<file path="src/rtl/scratch_pad_loader_pkg.sv">
// scratch_pad_loader_pkg: shared FSM state encoding, step codes and sizing helpers
package scratch_pad_loader_pkg;
  localparam logic [1:0] S_IDLE = 2'd0, S_ACT = 2'd1, S_WGT = 2'd2, S_FIN = 2'd3;
  localparam logic [2:0] STEP_IDLE = 3'd0, STEP_ACT_WR = 3'd1, STEP_WGT_WR = 3'd2,
                         STEP_WAIT = 3'd3, STEP_FIN = 3'd4;
  function automatic int unsigned idx_w(input int unsigned n);
    return n > 1 ? $clog2(n) : 1;
  endfunction
  function automatic logic [2:0] clamp_layers(input logic [2:0] n, input int unsigned max);
    return (32'(n) > max) ? 3'(max) : n;
  endfunction
endpackage

</file>
<file path="src/rtl/scratch_pad_loader_load_index_counter.sv">
// load_index_counter: addr/bank/layer cascade with terminal flag at the last word of the last layer
module load_index_counter #(
  parameter int BANKS = 1,
  parameter int BANK_W = 1
) (
  input  logic              clk,
  input  logic              rst_n,
  input  logic              clr,
  input  logic              inc,
  input  logic [2:0]        last_layer,
  output logic              addr,
  output logic [BANK_W-1:0] bank,
  output logic [2:0]        layer,
  output logic              last
);
  logic bank_max;
  assign bank_max = bank == BANK_W'(BANKS - 1);
  assign last = addr && bank_max && layer == last_layer;
  always_ff @(posedge clk or negedge rst_n)
    if (!rst_n) begin
      addr  <= 1'b0;
      bank  <= '0;
      layer <= '0;
    end else if (clr || (inc && last)) begin
      addr  <= 1'b0;
      bank  <= '0;
      layer <= '0;
    end else if (inc) begin
      addr <= !addr;
      if (addr) begin
        bank <= bank_max ? '0 : bank + 1'b1;
        if (bank_max) layer <= layer + 3'd1;
      end
    end
endmodule

</file>
<file path="src/rtl/scratch_pad_loader.sv">
// scratch_pad_loader: streams activations then weights into scratch-pad banks,
// emitting a registered write strobe one cycle after each accepted beat
module scratch_pad_loader
  import scratch_pad_loader_pkg::*;
#(
  parameter int BUFFER_SIZE = 5,
  parameter int SYS_WIDTH   = 64,
  parameter int SYS_HEIGHT  = 1,
  localparam int AW = idx_w(SYS_HEIGHT),
  localparam int WW = idx_w(SYS_WIDTH)
) (
  input  logic          clk,
  input  logic          rst_n,
  input  logic          start,
  input  logic          abort,
  input  logic [2:0]    num_layers,
  input  logic [31:0]   data_in,
  input  logic          data_in_valid,
  output logic          data_in_ready,
  output logic [2:0]    step,
  output logic [31:0]   data_received,
  output logic [AW-1:0] act_bram_num,
  output logic          act_bram_addr,
  output logic [2:0]    act_bram_layer,
  output logic [WW-1:0] weight_bram_num,
  output logic          weight_bram_addr,
  output logic [2:0]    weight_bram_layer,
  output logic          done
);
  logic [1:0] state, nxt;
  logic [2:0] last_layer, act_layer, wgt_layer;
  logic [AW-1:0] act_bank;
  logic [WW-1:0] wgt_bank;
  logic beat, clr, act_addr, wgt_addr, act_last, wgt_last;
  assign beat = data_in_valid && data_in_ready && !abort;
  assign clr  = abort || (state == S_IDLE && start);
  always_comb
    nxt = abort ? S_IDLE
        : state == S_IDLE ? (start ? (num_layers == 3'd0 ? S_FIN : S_ACT) : S_IDLE)
        : state == S_ACT  ? (beat && act_last ? S_WGT : S_ACT)
        : state == S_WGT  ? (beat && wgt_last ? S_FIN : S_WGT)
        : S_IDLE;
  load_index_counter #(.BANKS(SYS_HEIGHT), .BANK_W(AW)) u_act (
    .clk(clk), .rst_n(rst_n), .clr(clr), .inc(beat && state == S_ACT), .last_layer(last_layer),
    .addr(act_addr), .bank(act_bank), .layer(act_layer), .last(act_last)
  );
  load_index_counter #(.BANKS(SYS_WIDTH), .BANK_W(WW)) u_wgt (
    .clk(clk), .rst_n(rst_n), .clr(clr), .inc(beat && state == S_WGT), .last_layer(last_layer),
    .addr(wgt_addr), .bank(wgt_bank), .layer(wgt_layer), .last(wgt_last)
  );
  // outputs describe the previous cycle, so step reflects the state the beat happened in
  always_ff @(posedge clk or negedge rst_n)
    if (!rst_n) begin
      state             <= S_IDLE;
      last_layer        <= '0;
      data_in_ready     <= 1'b0;
      done              <= 1'b0;
      step              <= STEP_IDLE;
      data_received     <= '0;
      act_bram_num      <= '0;
      act_bram_addr     <= 1'b0;
      act_bram_layer    <= '0;
      weight_bram_num   <= '0;
      weight_bram_addr  <= 1'b0;
      weight_bram_layer <= '0;
    end else begin
      state         <= nxt;
      data_in_ready <= nxt == S_ACT || nxt == S_WGT;
      done          <= !abort && state == S_FIN;
      step <= abort ? STEP_IDLE
            : beat ? (state == S_ACT ? STEP_ACT_WR : STEP_WGT_WR)
            : state == S_FIN ? STEP_FIN
            : state == S_IDLE ? STEP_IDLE : STEP_WAIT;
      if (state == S_IDLE && start && !abort)
        last_layer <= clamp_layers(num_layers, BUFFER_SIZE) - 3'd1;
      if (beat) data_received <= data_in;
      if (beat && state == S_ACT) begin
        act_bram_num   <= act_bank;
        act_bram_addr  <= act_addr;
        act_bram_layer <= act_layer;
      end
      if (beat && state == S_WGT) begin
        weight_bram_num   <= wgt_bank;
        weight_bram_addr  <= wgt_addr;
        weight_bram_layer <= wgt_layer;
      end
    end
endmodule

</file>
<file path="config.mk">
export PLATFORM = ihp-sg13g2
export DESIGN_NAME = scratch_pad_loader
export DESIGN_NICKNAME = d
export VERILOG_FILES = /design/src/rtl/scratch_pad_loader_pkg.sv /design/src/rtl/scratch_pad_loader_load_index_counter.sv /design/src/rtl/scratch_pad_loader.sv
export SDC_FILE = /design/constraint.sdc
export NUM_CORES = 1
export LEC_CHECK = 0
export BUFFER_PORTS_ARGS = -buffer_cell sg13g2_buf_4
export CAP_MARGIN = 20
export CORE_MARGIN = 17
export CORE_UTILIZATION = 56
export DETAILED_ROUTE_END_ITERATION = 16
export GPL_TIMING_DRIVEN = 0
export PLACE_DENSITY = 0.87
export SETUP_SLACK_MARGIN = 0.5
export SLEW_MARGIN = 20
export SYNTH_ARGS = -nofsm -noshare
export SYNTH_HDL_FRONTEND = slang
export SYNTH_HIERARCHICAL = 1
export SYNTH_SLANG_ARGS = --single-unit
</file>
<file path="constraint.sdc">
create_clock -name clk -period 2.55 [get_ports clk]
set_clock_uncertainty 0.2 [all_clocks]
set_input_delay 0.3825 -clock clk [delete_from_list [all_inputs] [get_ports clk]]
set_output_delay 0.3825 -clock clk [all_outputs]
set_load 0.005 [all_outputs]
</file>
==> results of run 1 <==
==> worst min path at each step <==
stage                                   from                            end  slack, ns
2_1_floorplan      last_layer[1]$_DFFE_PN0P_      last_layer[1]$_DFFE_PN0P_       0.09
3_3_place_gp       last_layer[1]$_DFFE_PN0P_      last_layer[1]$_DFFE_PN0P_       0.11
3_5_place_dp   data_received[23]$_DFFE_PN0P_  data_received[23]$_DFFE_PN0P_       0.11
4_1_cts                          data_in[29]  data_received[29]$_DFFE_PN0P_       0.03
5_1_grt                                abort              step[1]$_DFF_PN0_       0.01
6_report                         data_in[29]  data_received[29]$_DFFE_PN0P_       0.04
==> worst max-delay path, stage by stage, from the launching register on <==
cell,delay [ns]
sg13g2_dfrbpq_1,0.21
sg13g2_and2_1,0.10
sg13g2_buf_2,0.11
sg13g2_nand3_1,0.14
sg13g2_buf_4,0.13
sg13g2_buf_2,0.13
sg13g2_inv_1,0.10
sg13g2_and4_1,0.23
sg13g2_nand4_1,0.18
sg13g2_xor2_1,0.13
sg13g2_nor2_1,0.06
==> final cells by class <==
class,count,area (sq um),share of cell area
sequential,71,3480,0.471
multi-input combinational,150,1880,0.254
timing repair buffer,109,1450,0.197
clock buffer,17,392,0.0531
buffer,9,88.9,0.0120
clock inverter,9,49.0,0.00663
inverter,7,38.1,0.00516
tie,1,7.26,0.000983
==> sequential cells by signal, indices dropped and copies added (netlist names) <==
signal and cells:
data_received 32, u_act/addr 1, u_act/layer 3, u_wgt/bank 6, act_bram_addr 1, weight_bram_addr 1, act_bram_layer 3, last_layer 3
step 3, weight_bram_layer 3, weight_bram_num 6, act_bram_num 1, done 1, state 2, u_wgt/addr 1, data_in_ready 1
u_wgt/layer 3
==> Yosys cell counts (2+ instances only) <==
| master | count |
|---|---|
| sg13g2_nand4_1 | 7 |
| sg13g2_buf_1 | 2 |
| sg13g2_nand3b_1 | 2 |
| sg13g2_nor2_1 | 15 |
| sg13g2_nand3_1 | 5 |
| sg13g2_o21ai_1 | 6 |
| sg13g2_inv_1 | 7 |
| sg13g2_a22oi_1 | 2 |
| sg13g2_and2_1 | 4 |
| sg13g2_mux2_1 | 48 |
| sg13g2_buf_4 | 2 |
| sg13g2_buf_2 | 5 |
| sg13g2_dfrbpq_1 | 71 |
| sg13g2_nand2_1 | 13 |
| sg13g2_nand2b_1 | 3 |
| sg13g2_xnor2_1 | 11 |
| sg13g2_nor2b_1 | 10 |
| sg13g2_xor2_1 | 5 |
| sg13g2_a21oi_1 | 11 |
| sg13g2_nor3_1 | 3 |
==> cells by family (layout without fill, tap and decap cells) <==
family,Yosys count,in the layout,share of synthesized area
multiplexers,48,48,0.159
buffers and inverters,16,151,0.0231
AND/OR/NAND/NOR,67,67,0.109
other,1,1,0.00132
AO/OA/AOI/OAI,19,19,0.0320
flip-flops,71,71,0.634
XOR/XNOR,16,16,0.0423
==> power groups by stage <==
stage	Clock, mW	Sequential, mW	Combinational [mW]
2_1_floorplan	0	1.81	0.127
3_3_place_gp	0	1.81	0.401
3_5_place_dp	0	1.82	0.415
4_1_cts	0.803	1.81	0.428
5_1_grt	0.849	1.82	0.450
6_report	0.793	1.81	0.422
==> metrics by stage <==
stage          instance area (sq um)  worst slack [ns]
2_1_floorplan                   5490             0.862
6_report                        7380             0.713
3_3_place_gp                    6810             0.669
4_1_cts                         7380             0.645
3_5_place_dp                    6940             0.341
5_1_grt                         7380             0.548
==> metal layers <==
metal,up-vias,global-route usage
Metal5,-,0
Metal2,1010,0.236
Metal1,1136,-
Metal3,48,0.139
Metal4,0,0.00293
==> impl_metrics.xml, run 1 <==
<?xml version="1.0" encoding="UTF-8"?>
<metrics>
  <group name="outcome">
    <metric name="run_status" unit="">complete, but fails checks</metric>
    <metric name="failed_checks" unit="">max-fanout violations</metric>
  </group>
  <group name="place">
    <metric name="placed_cells" unit="">347</metric>
    <metric name="gp_routability_congestion" unit="">0.499</metric>
    <metric name="place.detailed.hpwl" unit="mm">8.30</metric>
    <metric name="number_of_i_o_port_buffers" unit="">91</metric>
  </group>
  <group name="route">
    <metric name="number_of_search_and_repair_iterations_in_the_first_detailed_routing_pass" unit="">4</metric>
    <metric name="wl_metal2" unit="mm">6.05</metric>
    <metric name="violation_count_after_the_first_detailed_route_iteration" unit="">148</metric>
    <metric name="metal4RoutedLength" unit="microns">286</metric>
    <metric name="drt_drc_violations_left" unit="">0</metric>
    <metric name="route.metal3.wl" unit="mm">4.95</metric>
    <metric name="drt.antenna.violating_nets" unit="">0</metric>
    <metric name="wl_per_cell" unit="microns">30.3</metric>
    <metric name="routed-via-count" unit="">2194</metric>
    <metric name="top_layer_used" unit="">Metal4</metric>
    <metric name="via_per_inst" unit="">5.88</metric>
    <metric name="route.final.wire_length" unit="mm">11.3</metric>
  </group>
  <group name="floorplan">
    <metric name="design.core.area" unit="sq mm">0.00930</metric>
    <metric name="floorplan.die_area" unit="sq mm">0.0177</metric>
    <metric name="die_width" unit="microns">133</metric>
    <metric name="fp-row-count" unit="">25</metric>
    <metric name="fp.dieH" unit="microns">133</metric>
    <metric name="initial_core_util" unit="">0.590</metric>
    <metric name="tapCellCount" unit="">0</metric>
    <metric name="ios" unit="">92</metric>
  </group>
  <group name="timing">
    <metric name="post-route-min-period" unit="ns">1.84</metric>
    <metric name="final_layout_worst_hold_slack" unit="ns">0.0417</metric>
    <metric name="drv_fanout" unit="">1</metric>
    <metric name="slew_headroom" unit="">0.898</metric>
    <metric name="actual_slew_at_the_worst_max_slew_pin" unit="ns">0.255</metric>
    <metric name="max_clock_freq" unit="GHz">0.544</metric>
    <metric name="setup_viol_count_final" unit="">0</metric>
    <metric name="drv_slew" unit="">0</metric>
    <metric name="rsz0062_at_grt" unit="">no</metric>
    <metric name="setup_total_negative_slack" unit="ns">0</metric>
    <metric name="hold_viol" unit="">0</metric>
    <metric name="layout_worst_path_cycle_share" unit="">0.720</metric>
  </group>
  <group name="worst_setup_path">
    <metric name="rr_worst_depth" unit="">10</metric>
    <metric name="criticalPathCategory" unit="">flop to flop</metric>
    <metric name="worst-endpoint-required" unit="ns">2.56</metric>
    <metric name="reg2reg_to" unit="">u_wgt/bank[5]$_DFFE_PN0P_</metric>
    <metric name="critical_path_sink" unit="">u_wgt/bank[5]$_DFFE_PN0P_</metric>
    <metric name="cp-startpoint" unit="">data_in_ready$_DFF_PN0_</metric>
    <metric name="setup.worst_path.start_class" unit="">flop</metric>
    <metric name="critPathCaptureType" unit="">flop</metric>
    <metric name="timing.reg2reg.setup_slack" unit="ns">0.71</metric>
    <metric name="r2r-start" unit="">data_in_ready$_DFF_PN0_</metric>
    <metric name="cp_max_fo" unit="">8</metric>
    <metric name="critPathArrivalTime" unit="ns">1.84</metric>
  </group>
  <group name="worst_hold_path">
    <metric name="hold_path_class" unit="">input pin to flop</metric>
    <metric name="whs_path_depth" unit="">2</metric>
  </group>
  <group name="synthesis">
    <metric name="synth_seq_cells" unit="">71</metric>
    <metric name="synth_nets" unit="">278</metric>
    <metric name="synth.top_cells.by_area" unit="">sg13g2_dfrbpq_1, sg13g2_mux2_1, sg13g2_xnor2_1</metric>
    <metric name="synthDominantCellAreaShare" unit="">0.634</metric>
    <metric name="post_synth_inst_count" unit="">238</metric>
    <metric name="seq_total_area_yosys" unit="">0.634</metric>
    <metric name="post-synth-top-area-cell" unit="">sg13g2_dfrbpq_1</metric>
    <metric name="post_synth_num_cell_types" unit="">26</metric>
    <metric name="synth_flop_cell" unit="">sg13g2_dfrbpq_1</metric>
    <metric name="yosysWarningCount" unit="">5</metric>
    <metric name="netlist_area_before_placement" unit="sq mm">0.00549</metric>
    <metric name="synthesis.area_per_instance" unit="sq um">23.1</metric>
  </group>
  <group name="clock_network">
    <metric name="cts-htree-levels" unit="">4</metric>
    <metric name="clk-insertion-delay-late" unit="ns">0.33</metric>
    <metric name="tritoncts" unit="">built</metric>
    <metric name="clk_pin_slew" unit="ns">0.03</metric>
    <metric name="quantity_of_hold_fixing_buffers_added_after_cts" unit="">0</metric>
    <metric name="cts.path.max_buffers" unit="">2</metric>
    <metric name="clkSinkCount" unit="">71</metric>
    <metric name="postCtsSetupBuffers" unit="">0</metric>
    <metric name="cts-root-buf" unit="">sg13g2_buf_4</metric>
    <metric name="post_cts_resize_count" unit="">0</metric>
    <metric name="tritoncts.num_buffers" unit="">17</metric>
  </group>
  <group name="cells_and_area">
    <metric name="fill_cells" unit="">329</metric>
    <metric name="postLayoutCoreUtil" unit="">0.794</metric>
    <metric name="drive_gt1_frac" unit="">0.314</metric>
    <metric name="num_antenna_cells" unit="">0</metric>
    <metric name="final_nets" unit="">406</metric>
    <metric name="final_common_cell" unit="">sg13g2_buf_4</metric>
    <metric name="area_growth" unit="%">34.5</metric>
    <metric name="stdcell_count" unit="">373</metric>
    <metric name="most_frequent_cells_in_the_layout" unit="">sg13g2_buf_4, sg13g2_dfrbpq_1, sg13g2_mux2_1</metric>
  </group>
  <group name="power">
    <metric name="power.density" unit="mW/mm^2">410</metric>
    <metric name="p_comb_frac" unit="">0.140</metric>
    <metric name="netSwitchingFraction" unit="">0.174</metric>
    <metric name="power.clock.fraction" unit="">0.262</metric>
    <metric name="intPower" unit="mW">2.50</metric>
    <metric name="power.leakage" unit="nW">189</metric>
    <metric name="share_seq_of_total_power" unit="">0.598</metric>
    <metric name="total_switching_power" unit="mW">0.525</metric>
    <metric name="power.ir.vdd_worst" unit="V">0.00397</metric>
    <metric name="total_power" unit="mW">3.03</metric>
  </group>
  <group name="global_route">
    <metric name="grt_pass1_wl" unit="mm">17.4</metric>
    <metric name="grt_overflow_total" unit="">0</metric>
    <metric name="grt_usage" unit="">0.0914</metric>
    <metric name="maximum_number_of_pins_on_one_net_before_global_route_repair" unit="">17</metric>
    <metric name="number_of_global_route_vias_before_repair" unit="">2354</metric>
    <metric name="initial_antenna_violation_count" unit="">0</metric>
  </group>
  <group name="job">
    <metric name="maxCapViolations" unit="">0</metric>
  </group>
</metrics>
Note: power is estimated with default switching activity, not from simulation.
==> run 2: changes to the inputs <==
--- a/config.mk
+++ b/config.mk
@@ -8,10 +8,10 @@
 export BUFFER_PORTS_ARGS = -buffer_cell sg13g2_buf_4
 export CAP_MARGIN = 20
 export CORE_MARGIN = 17
-export CORE_UTILIZATION = 56
+export CORE_UTILIZATION = 47
 export DETAILED_ROUTE_END_ITERATION = 16
 export GPL_TIMING_DRIVEN = 0
-export PLACE_DENSITY = 0.87
+export PLACE_DENSITY = 0.77
 export SETUP_SLACK_MARGIN = 0.5
 export SLEW_MARGIN = 20
 export SYNTH_ARGS = -nofsm -noshare
==> constraint.sdc (replaced) <==
create_clock -name clk -period 1.6 [get_ports clk]
set_clock_uncertainty 0.2 [all_clocks]
set_input_delay 0.24 -clock clk [delete_from_list [all_inputs] [get_ports clk]]
set_output_delay 0.24 -clock clk [all_outputs]
set_load 0.005 [all_outputs]
==> impl_metrics.xml, run 2 (same netlist as run 1, synthesis figures left out) <==
<?xml version="1.0" encoding="UTF-8"?>
<metrics>
  <group name="outcome">
    <metric name="run_status" unit="">complete, but fails checks</metric>
    <metric name="failed_checks" unit="">max-fanout violations, negative setup slack</metric>
  </group>
  <group name="cells_and_area">
    <metric name="postLayoutCoreUtil" unit="">0.816</metric>
    <metric name="final_common_cell" unit="">sg13g2_buf_4</metric>
    <metric name="area_growth" unit="%">69.1</metric>
    <metric name="drive_gt1_frac" unit="">0.414</metric>
    <metric name="most_frequent_cells_in_the_layout" unit="">sg13g2_buf_4, sg13g2_buf_1, sg13g2_dfrbpq_2</metric>
    <metric name="num_antenna_cells" unit="">0</metric>
    <metric name="final_nets" unit="">511</metric>
    <metric name="layout_top_registers" unit="">data_received (32), u_wgt/bank (6), weight_bram_num (6)</metric>
    <metric name="biggest_register" unit="">data_received</metric>
    <metric name="largest_register_ff_count" unit="">32</metric>
  </group>
  <group name="timing">
    <metric name="max_clock_freq" unit="GHz">0.616</metric>
    <metric name="slew_headroom" unit="">0.896</metric>
    <metric name="postLayoutSetupSlackWorst" unit="ns">-0.0225</metric>
    <metric name="post-route-min-period" unit="ns">1.62</metric>
    <metric name="drv_fanout" unit="">1</metric>
    <metric name="setup_viol_count_final" unit="">1</metric>
    <metric name="drv_slew" unit="">0</metric>
    <metric name="layout_worst_path_cycle_share" unit="">1.01</metric>
    <metric name="actual_slew_at_the_worst_max_slew_pin" unit="ns">0.260</metric>
    <metric name="hold_viol" unit="">0</metric>
    <metric name="rsz0062_at_grt" unit="">yes</metric>
  </group>
  <group name="floorplan">
    <metric name="ios" unit="">92</metric>
    <metric name="tapCellCount" unit="">0</metric>
    <metric name="initial_core_util" unit="">0.482</metric>
    <metric name="fp-row-count" unit="">28</metric>
    <metric name="fp.dieH" unit="microns">142</metric>
    <metric name="design.core.area" unit="sq mm">0.0114</metric>
    <metric name="die_width" unit="microns">142</metric>
    <metric name="floorplan.die_area" unit="sq mm">0.0202</metric>
  </group>
  <group name="route">
    <metric name="wl_per_cell" unit="microns">36.2</metric>
    <metric name="metal4RoutedLength" unit="mm">1.40</metric>
    <metric name="drt.antenna.violating_nets" unit="">0</metric>
    <metric name="number_of_search_and_repair_iterations_in_the_first_detailed_routing_pass" unit="">4</metric>
    <metric name="routed-via-count" unit="">2989</metric>
    <metric name="route.final.wire_length" unit="mm">17.5</metric>
    <metric name="route.metal3.wl" unit="mm">6.92</metric>
    <metric name="via_per_inst" unit="">6.19</metric>
    <metric name="wl_metal2" unit="mm">9.14</metric>
    <metric name="drt_drc_violations_left" unit="">0</metric>
    <metric name="violation_count_after_the_first_detailed_route_iteration" unit="">252</metric>
    <metric name="top_layer_used" unit="">Metal4</metric>
  </group>
  <group name="worst_setup_path">
    <metric name="setup.worst_path.start_class" unit="">flop</metric>
    <metric name="slowest_stage_delay_cp" unit="ns">0.25</metric>
    <metric name="path_common_cell" unit="">sg13g2_buf_1</metric>
    <metric name="cp_slowest_cell" unit="">sg13g2_dfrbpq_1</metric>
    <metric name="critPathArrivalTime" unit="ns">1.64</metric>
    <metric name="worst-endpoint-required" unit="ns">1.62</metric>
    <metric name="criticalPathCategory" unit="">flop to flop</metric>
    <metric name="cp_cell_sequence" unit="">nor2_2 &gt; nand3_1 &gt; buf_1 &gt; buf_1 &gt; buf_1 &gt; buf_1 &gt; buf_1 &gt; buf_1 &gt; buf_1 &gt; buf_1 &gt; buf_1 &gt; buf_2 &gt; mux2_1</metric>
    <metric name="cp_max_fo" unit="">6</metric>
    <metric name="critPathCaptureType" unit="">flop</metric>
  </group>
  <group name="clock_network">
    <metric name="clk_pin_slew" unit="ns">0.03</metric>
    <metric name="cts-htree-levels" unit="">4</metric>
    <metric name="tritoncts.num_buffers" unit="">17</metric>
    <metric name="clk-insertion-delay-late" unit="ns">0.34</metric>
    <metric name="clkSinkCount" unit="">71</metric>
    <metric name="tritoncts" unit="">built</metric>
    <metric name="cts-root-buf" unit="">sg13g2_buf_4</metric>
    <metric name="cts.path.max_buffers" unit="">2</metric>
  </group>
  <group name="place">
    <metric name="gp_routability_congestion" unit="">0.481</metric>
    <metric name="number_of_i_o_port_buffers" unit="">91</metric>
    <metric name="place_worst_setup_slack" unit="ns">-0.376</metric>
    <metric name="place.detailed.hpwl" unit="mm">8.20</metric>
  </group>
  <group name="worst_hold_path">
    <metric name="hold_path_class" unit="">input pin to flop</metric>
  </group>
  <group name="power">
    <metric name="power.leakage" unit="nW">254</metric>
    <metric name="power.ir.vdd_worst" unit="V">0.0106</metric>
    <metric name="power.density" unit="mW/mm^2">572</metric>
  </group>
  <group name="job">
    <metric name="maxCapViolations" unit="">0</metric>
  </group>
  <group name="global_route">
    <metric name="maximum_number_of_pins_on_one_net_before_global_route_repair" unit="">17</metric>
    <metric name="number_of_global_route_vias_before_repair" unit="">2720</metric>
    <metric name="initial_antenna_violation_count" unit="">0</metric>
    <metric name="grt_usage" unit="">0.0937</metric>
    <metric name="grt_overflow_total" unit="">0</metric>
    <metric name="grt_pass1_wl" unit="mm">20.2</metric>
  </group>
</metrics>
[run 2: cell count changes in the layout (fill, tap and decap cells not counted), moves of 8 or more]
cell and delta:
sg13g2_dfrbpq_1 -52, sg13g2_buf_16 +8, sg13g2_buf_4 -12, sg13g2_dfrbpq_2 +52, sg13g2_buf_8 +24, sg13g2_dlygate4sd3_1 +37, sg13g2_buf_1 +52
[run 2: worst max-delay path, delay by kind of cell, from the launching register on]
kind                   cells  cell delay (ns)
and+or+nand+nor            2             0.25
buffers and inverters     10             0.67
muxes                      1             0.13
DFF                        1             0.25
[run 2: power breakdown]
part	total, mW	switching (mW)	internal [mW]
Clock	1.37	0.564	0.806
Combinational	0.972	0.339	0.633
Sequential	2.97	0.149	2.82
Total	5.31	1.05	4.26
[run 2: routing by layer]
layer   track usage  vias to the layer above
Metal1            -                     1364
Metal2        0.245                     1441
Metal3        0.141                      184
Metal4            0                        0
Metal5            0                        -
[run 2: metrics by stage]
step | setup TNS, ns | hold WS, ns | power (mW) | instances | cell area, sq um
after detailed placement | -2.50 | 0.112 | 3.56 | 347 | 6990
after floorplan | 0 | 0.0831 | 3.08 | 238 | 5540
after global routing | -0.405 | 0.0320 | 5.47 | 483 | 9290
after global placement | -0.206 | 0.0937 | 3.53 | 329 | 6860
after CTS | 0 | 0.000357 | 4.95 | 453 | 8510
final | -0.0225 | 0.0450 | 5.31 | 483 | 9290
[run 2: repair_timing]
action                                  4_1_cts  5_1_grt
endpoints found under the hold margin        36        0
setup buffers                                38       30
hold buffers                                 37        0
resized for setup                            27       91
pin swaps                                     8       14
endpoints found under the setup margin       54      110
[run 2: layout make-up]
| type | count | area [sq um] |
|---|---|---|
| Tie cell | 1 | 7.26 |
| Multi-Input combinational cell | 150 | 1930 |
| Timing Repair Buffer | 214 | 3020 |
| Buffer | 9 | 227 |
| Clock buffer | 22 | 428 |
| Clock inverter | 9 | 49.0 |
| Fill cell | 314 | 2090 |
| Inverter | 7 | 50.8 |
| Sequential cell | 71 | 3570 |
[run 2: worst paths after layout]
kind / from / to / slack [ns] / depth (start not counted)
worst max-delay path: state[0]$_DFF_PN0_ / weight_bram_layer[2]$_DFFE_PN0P_ / -0.02 / 13
worst min-delay path: abort / state[0]$_DFF_PN0_ / 0.04 / 3
worst max register to register: state[0]$_DFF_PN0_ / weight_bram_layer[2]$_DFFE_PN0P_ / -0.02 / 13
worst min register to register: weight_bram_num[1]$_DFFE_PN0P_ / weight_bram_num[1]$_DFFE_PN0P_ / 0.12 / 1
max in group asynchronous: rst_n / data_received[22]$_DFFE_PN0P_ / 0.52 / 4
min in group asynchronous: rst_n / data_received[3]$_DFFE_PN0P_ / 0.08 / 2
==> run 3: changes to the inputs <==
--- a/config.mk
+++ b/config.mk
@@ -8,10 +8,10 @@
 export BUFFER_PORTS_ARGS = -buffer_cell sg13g2_buf_4
 export CAP_MARGIN = 20
 export CORE_MARGIN = 17
-export CORE_UTILIZATION = 47
+export CORE_UTILIZATION = 52
 export DETAILED_ROUTE_END_ITERATION = 16
 export GPL_TIMING_DRIVEN = 0
-export PLACE_DENSITY = 0.77
+export PLACE_DENSITY = 0.81
 export SETUP_SLACK_MARGIN = 0.5
 export SLEW_MARGIN = 20
 export SYNTH_ARGS = -nofsm -noshare
==> constraint.sdc (replaced) <==
create_clock -name clk -period 1.8 [get_ports clk]
set_clock_uncertainty 0.2 [all_clocks]
set_input_delay 0.27 -clock clk [delete_from_list [all_inputs] [get_ports clk]]
set_output_delay 0.27 -clock clk [all_outputs]
set_load 0.005 [all_outputs]
==> impl_metrics.xml, run 3 (same netlist as run 1, synthesis figures left out) <==
<?xml version="1.0" encoding="UTF-8"?>
<metrics>
  <group name="outcome">
    <metric name="failed_checks" unit="">max-fanout violations</metric>
    <metric name="run_status" unit="">complete, but fails checks</metric>
  </group>
  <group name="global_route">
    <metric name="grt_pass1_wl" unit="mm">20.6</metric>
    <metric name="maximum_number_of_pins_on_one_net_before_global_route_repair" unit="">17</metric>
    <metric name="initial_antenna_violation_count" unit="">0</metric>
    <metric name="grt_usage" unit="">0.103</metric>
    <metric name="number_of_global_route_vias_before_repair" unit="">2735</metric>
    <metric name="grt_overflow_total" unit="">0</metric>
  </group>
  <group name="timing">
    <metric name="max_clock_freq" unit="GHz">0.667</metric>
    <metric name="rsz0062_at_grt" unit="">yes</metric>
    <metric name="postLayoutSetupSlackWorst" unit="ns">0.302</metric>
    <metric name="hold_viol" unit="">0</metric>
    <metric name="actual_slew_at_the_worst_max_slew_pin" unit="ns">0.272</metric>
    <metric name="setup_viol_count_final" unit="">0</metric>
    <metric name="drv_slew" unit="">0</metric>
    <metric name="post-route-min-period" unit="ns">1.50</metric>
    <metric name="drv_fanout" unit="">1</metric>
    <metric name="layout_worst_path_cycle_share" unit="">0.832</metric>
    <metric name="slew_headroom" unit="">0.892</metric>
    <metric name="final_layout_worst_hold_slack" unit="ns">0.0629</metric>
    <metric name="setup_total_negative_slack" unit="ns">0</metric>
  </group>
  <group name="clock_network">
    <metric name="tritoncts" unit="">built</metric>
    <metric name="clkSinkCount" unit="">71</metric>
    <metric name="cts.path.max_buffers" unit="">2</metric>
    <metric name="clk-insertion-delay-late" unit="ns">0.33</metric>
    <metric name="tritoncts.num_buffers" unit="">17</metric>
    <metric name="cts-htree-levels" unit="">4</metric>
    <metric name="cts-root-buf" unit="">sg13g2_buf_4</metric>
    <metric name="clk_pin_slew" unit="ns">0.04</metric>
  </group>
  <group name="worst_setup_path">
    <metric name="setup.worst_path.start_class" unit="">flop</metric>
    <metric name="criticalPathCategory" unit="">flop to flop</metric>
    <metric name="critPathCaptureType" unit="">flop</metric>
    <metric name="cp_max_fo" unit="">6</metric>
    <metric name="critPathArrivalTime" unit="ns">1.51</metric>
    <metric name="worst-endpoint-required" unit="ns">1.81</metric>
  </group>
  <group name="floorplan">
    <metric name="tapCellCount" unit="">0</metric>
    <metric name="die_width" unit="microns">137</metric>
    <metric name="initial_core_util" unit="">0.546</metric>
    <metric name="fp.dieH" unit="microns">137</metric>
    <metric name="fp-row-count" unit="">26</metric>
    <metric name="design.core.area" unit="sq mm">0.0100</metric>
    <metric name="floorplan.die_area" unit="sq mm">0.0187</metric>
    <metric name="ios" unit="">92</metric>
  </group>
  <group name="cells_and_area">
    <metric name="final_common_cell" unit="">sg13g2_buf_4</metric>
    <metric name="layout_top_registers" unit="">data_received (32), u_wgt/bank (6), weight_bram_num (6)</metric>
    <metric name="biggest_register" unit="">data_received</metric>
    <metric name="stdcell_count" unit="">447</metric>
    <metric name="multi_input_comb_area" unit="sq mm">0.00192</metric>
    <metric name="register_area" unit="sq mm">0.00350</metric>
    <metric name="area_growth" unit="%">53.0</metric>
    <metric name="largest_register_ff_count" unit="">32</metric>
    <metric name="drive_gt1_frac" unit="">0.318</metric>
    <metric name="final_nets" unit="">474</metric>
    <metric name="num_antenna_cells" unit="">0</metric>
    <metric name="most_frequent_cells_in_the_layout" unit="">sg13g2_buf_4, sg13g2_dfrbpq_1, sg13g2_buf_1</metric>
    <metric name="postLayoutCoreUtil" unit="">0.836</metric>
    <metric name="fill_cells" unit="">280</metric>
  </group>
  <group name="power">
    <metric name="power.leakage" unit="nW">202</metric>
    <metric name="total_switching_power" unit="mW">0.824</metric>
    <metric name="power.clock.fraction" unit="">0.270</metric>
    <metric name="p_comb_frac" unit="">0.152</metric>
    <metric name="netSwitchingFraction" unit="">0.185</metric>
    <metric name="power.density" unit="mW/mm^2">530</metric>
    <metric name="power.ir.vdd_worst" unit="V">0.00603</metric>
    <metric name="share_seq_of_total_power" unit="">0.578</metric>
    <metric name="intPower" unit="mW">3.63</metric>
  </group>
  <group name="job">
    <metric name="maxCapViolations" unit="">0</metric>
  </group>
  <group name="route">
    <metric name="route.final.wire_length" unit="mm">14.2</metric>
    <metric name="number_of_search_and_repair_iterations_in_the_first_detailed_routing_pass" unit="">4</metric>
    <metric name="drt_drc_violations_left" unit="">0</metric>
    <metric name="via_per_inst" unit="">6.07</metric>
    <metric name="wl_per_cell" unit="microns">31.8</metric>
    <metric name="drt.antenna.violating_nets" unit="">0</metric>
    <metric name="violation_count_after_the_first_detailed_route_iteration" unit="">242</metric>
    <metric name="routed-via-count" unit="">2715</metric>
  </group>
  <group name="place">
    <metric name="number_of_i_o_port_buffers" unit="">91</metric>
    <metric name="gp_routability_congestion" unit="">0.480</metric>
    <metric name="place_worst_setup_slack" unit="ns">-0.154</metric>
    <metric name="placed_cells" unit="">347</metric>
    <metric name="place.detailed.hpwl" unit="mm">8.10</metric>
  </group>
  <group name="worst_hold_path">
    <metric name="hold_path_class" unit="">input pin to flop</metric>
  </group>
</metrics>
run 3: layer usage:
layer / up-vias / wire length, microns / global-route usage
Metal5: - / 0 / 0
Metal4: 0 / 552 / 0.00203
Metal3: 110 / 6050 / 0.151
Metal2: 1317 / 7590 / 0.272
Metal1: 1288 / - / -
run 3: worst max-delay path: stages, from the launching register on:
cell and delay [ns]:
sg13g2_dfrbpq_1 0.23, sg13g2_nor2_2 0.11, sg13g2_nand3_1 0.12, sg13g2_buf_4 0.12, sg13g2_buf_16 0.08, sg13g2_inv_8 0.02, sg13g2_and4_1 0.16, sg13g2_buf_2 0.10
sg13g2_nand2_2 0.06, sg13g2_xor2_1 0.12, sg13g2_nor2_1 0.06
run 3: repair_timing:
item | CTS | global route
hold endpoints to repair | 36 | 0
pin swaps | 9 | 12
endpoints found under the setup margin | 22 | 47
resized for setup | 21 | 6
setup buffers | 16 | 16
hold buffers | 36 | 0
run 3: power groups by stage:
stage	Combinational [mW]	Sequential, mW	Clock [mW]
after CTS	0.653	2.56	1.18
final	0.676	2.58	1.20
after detailed placement	0.583	2.57	0
after floorplan	0.180	2.56	0
after global routing	0.722	2.59	1.28
after global placement	0.569	2.56	0
run 3: per-stage QoR:
step	area [sq um]	power (mW)
floorplan	5520	2.74
global placement	6840	3.13
detailed placement	6970	3.16
CTS	8270	4.39
global route	8400	4.60
finish	8400	4.46
run 3: layout make-up:
class                      count  area share
tie                            1    0.000864
clock inverter                 9     0.00583
sequential                    71       0.416
buffer                         9      0.0140
clock buffer                  23      0.0518
inverter                       7     0.00605
multi-input combinational    150       0.229
timing repair buffer         177       0.276
run 3: path summary, 6_finish.rpt:
check                      slack, ns                            end  cells after the start                       from
hold reg to reg                 0.11      last_layer[1]$_DFFE_PN0P_                      2  last_layer[1]$_DFFE_PN0P_
hold / removal                  0.06             state[1]$_DFF_PN0_                      3                      abort
min in group asynchronous       0.23   data_received[9]$_DFFE_PN0P_                      3                      rst_n
max in group asynchronous       0.74  data_received[19]$_DFFE_PN0P_                      4                      rst_n
setup / recovery                0.30      u_wgt/bank[3]$_DFFE_PN0P_                     10         state[0]$_DFF_PN0_
setup reg to reg                0.30      u_wgt/bank[3]$_DFFE_PN0P_                     10         state[0]$_DFF_PN0_
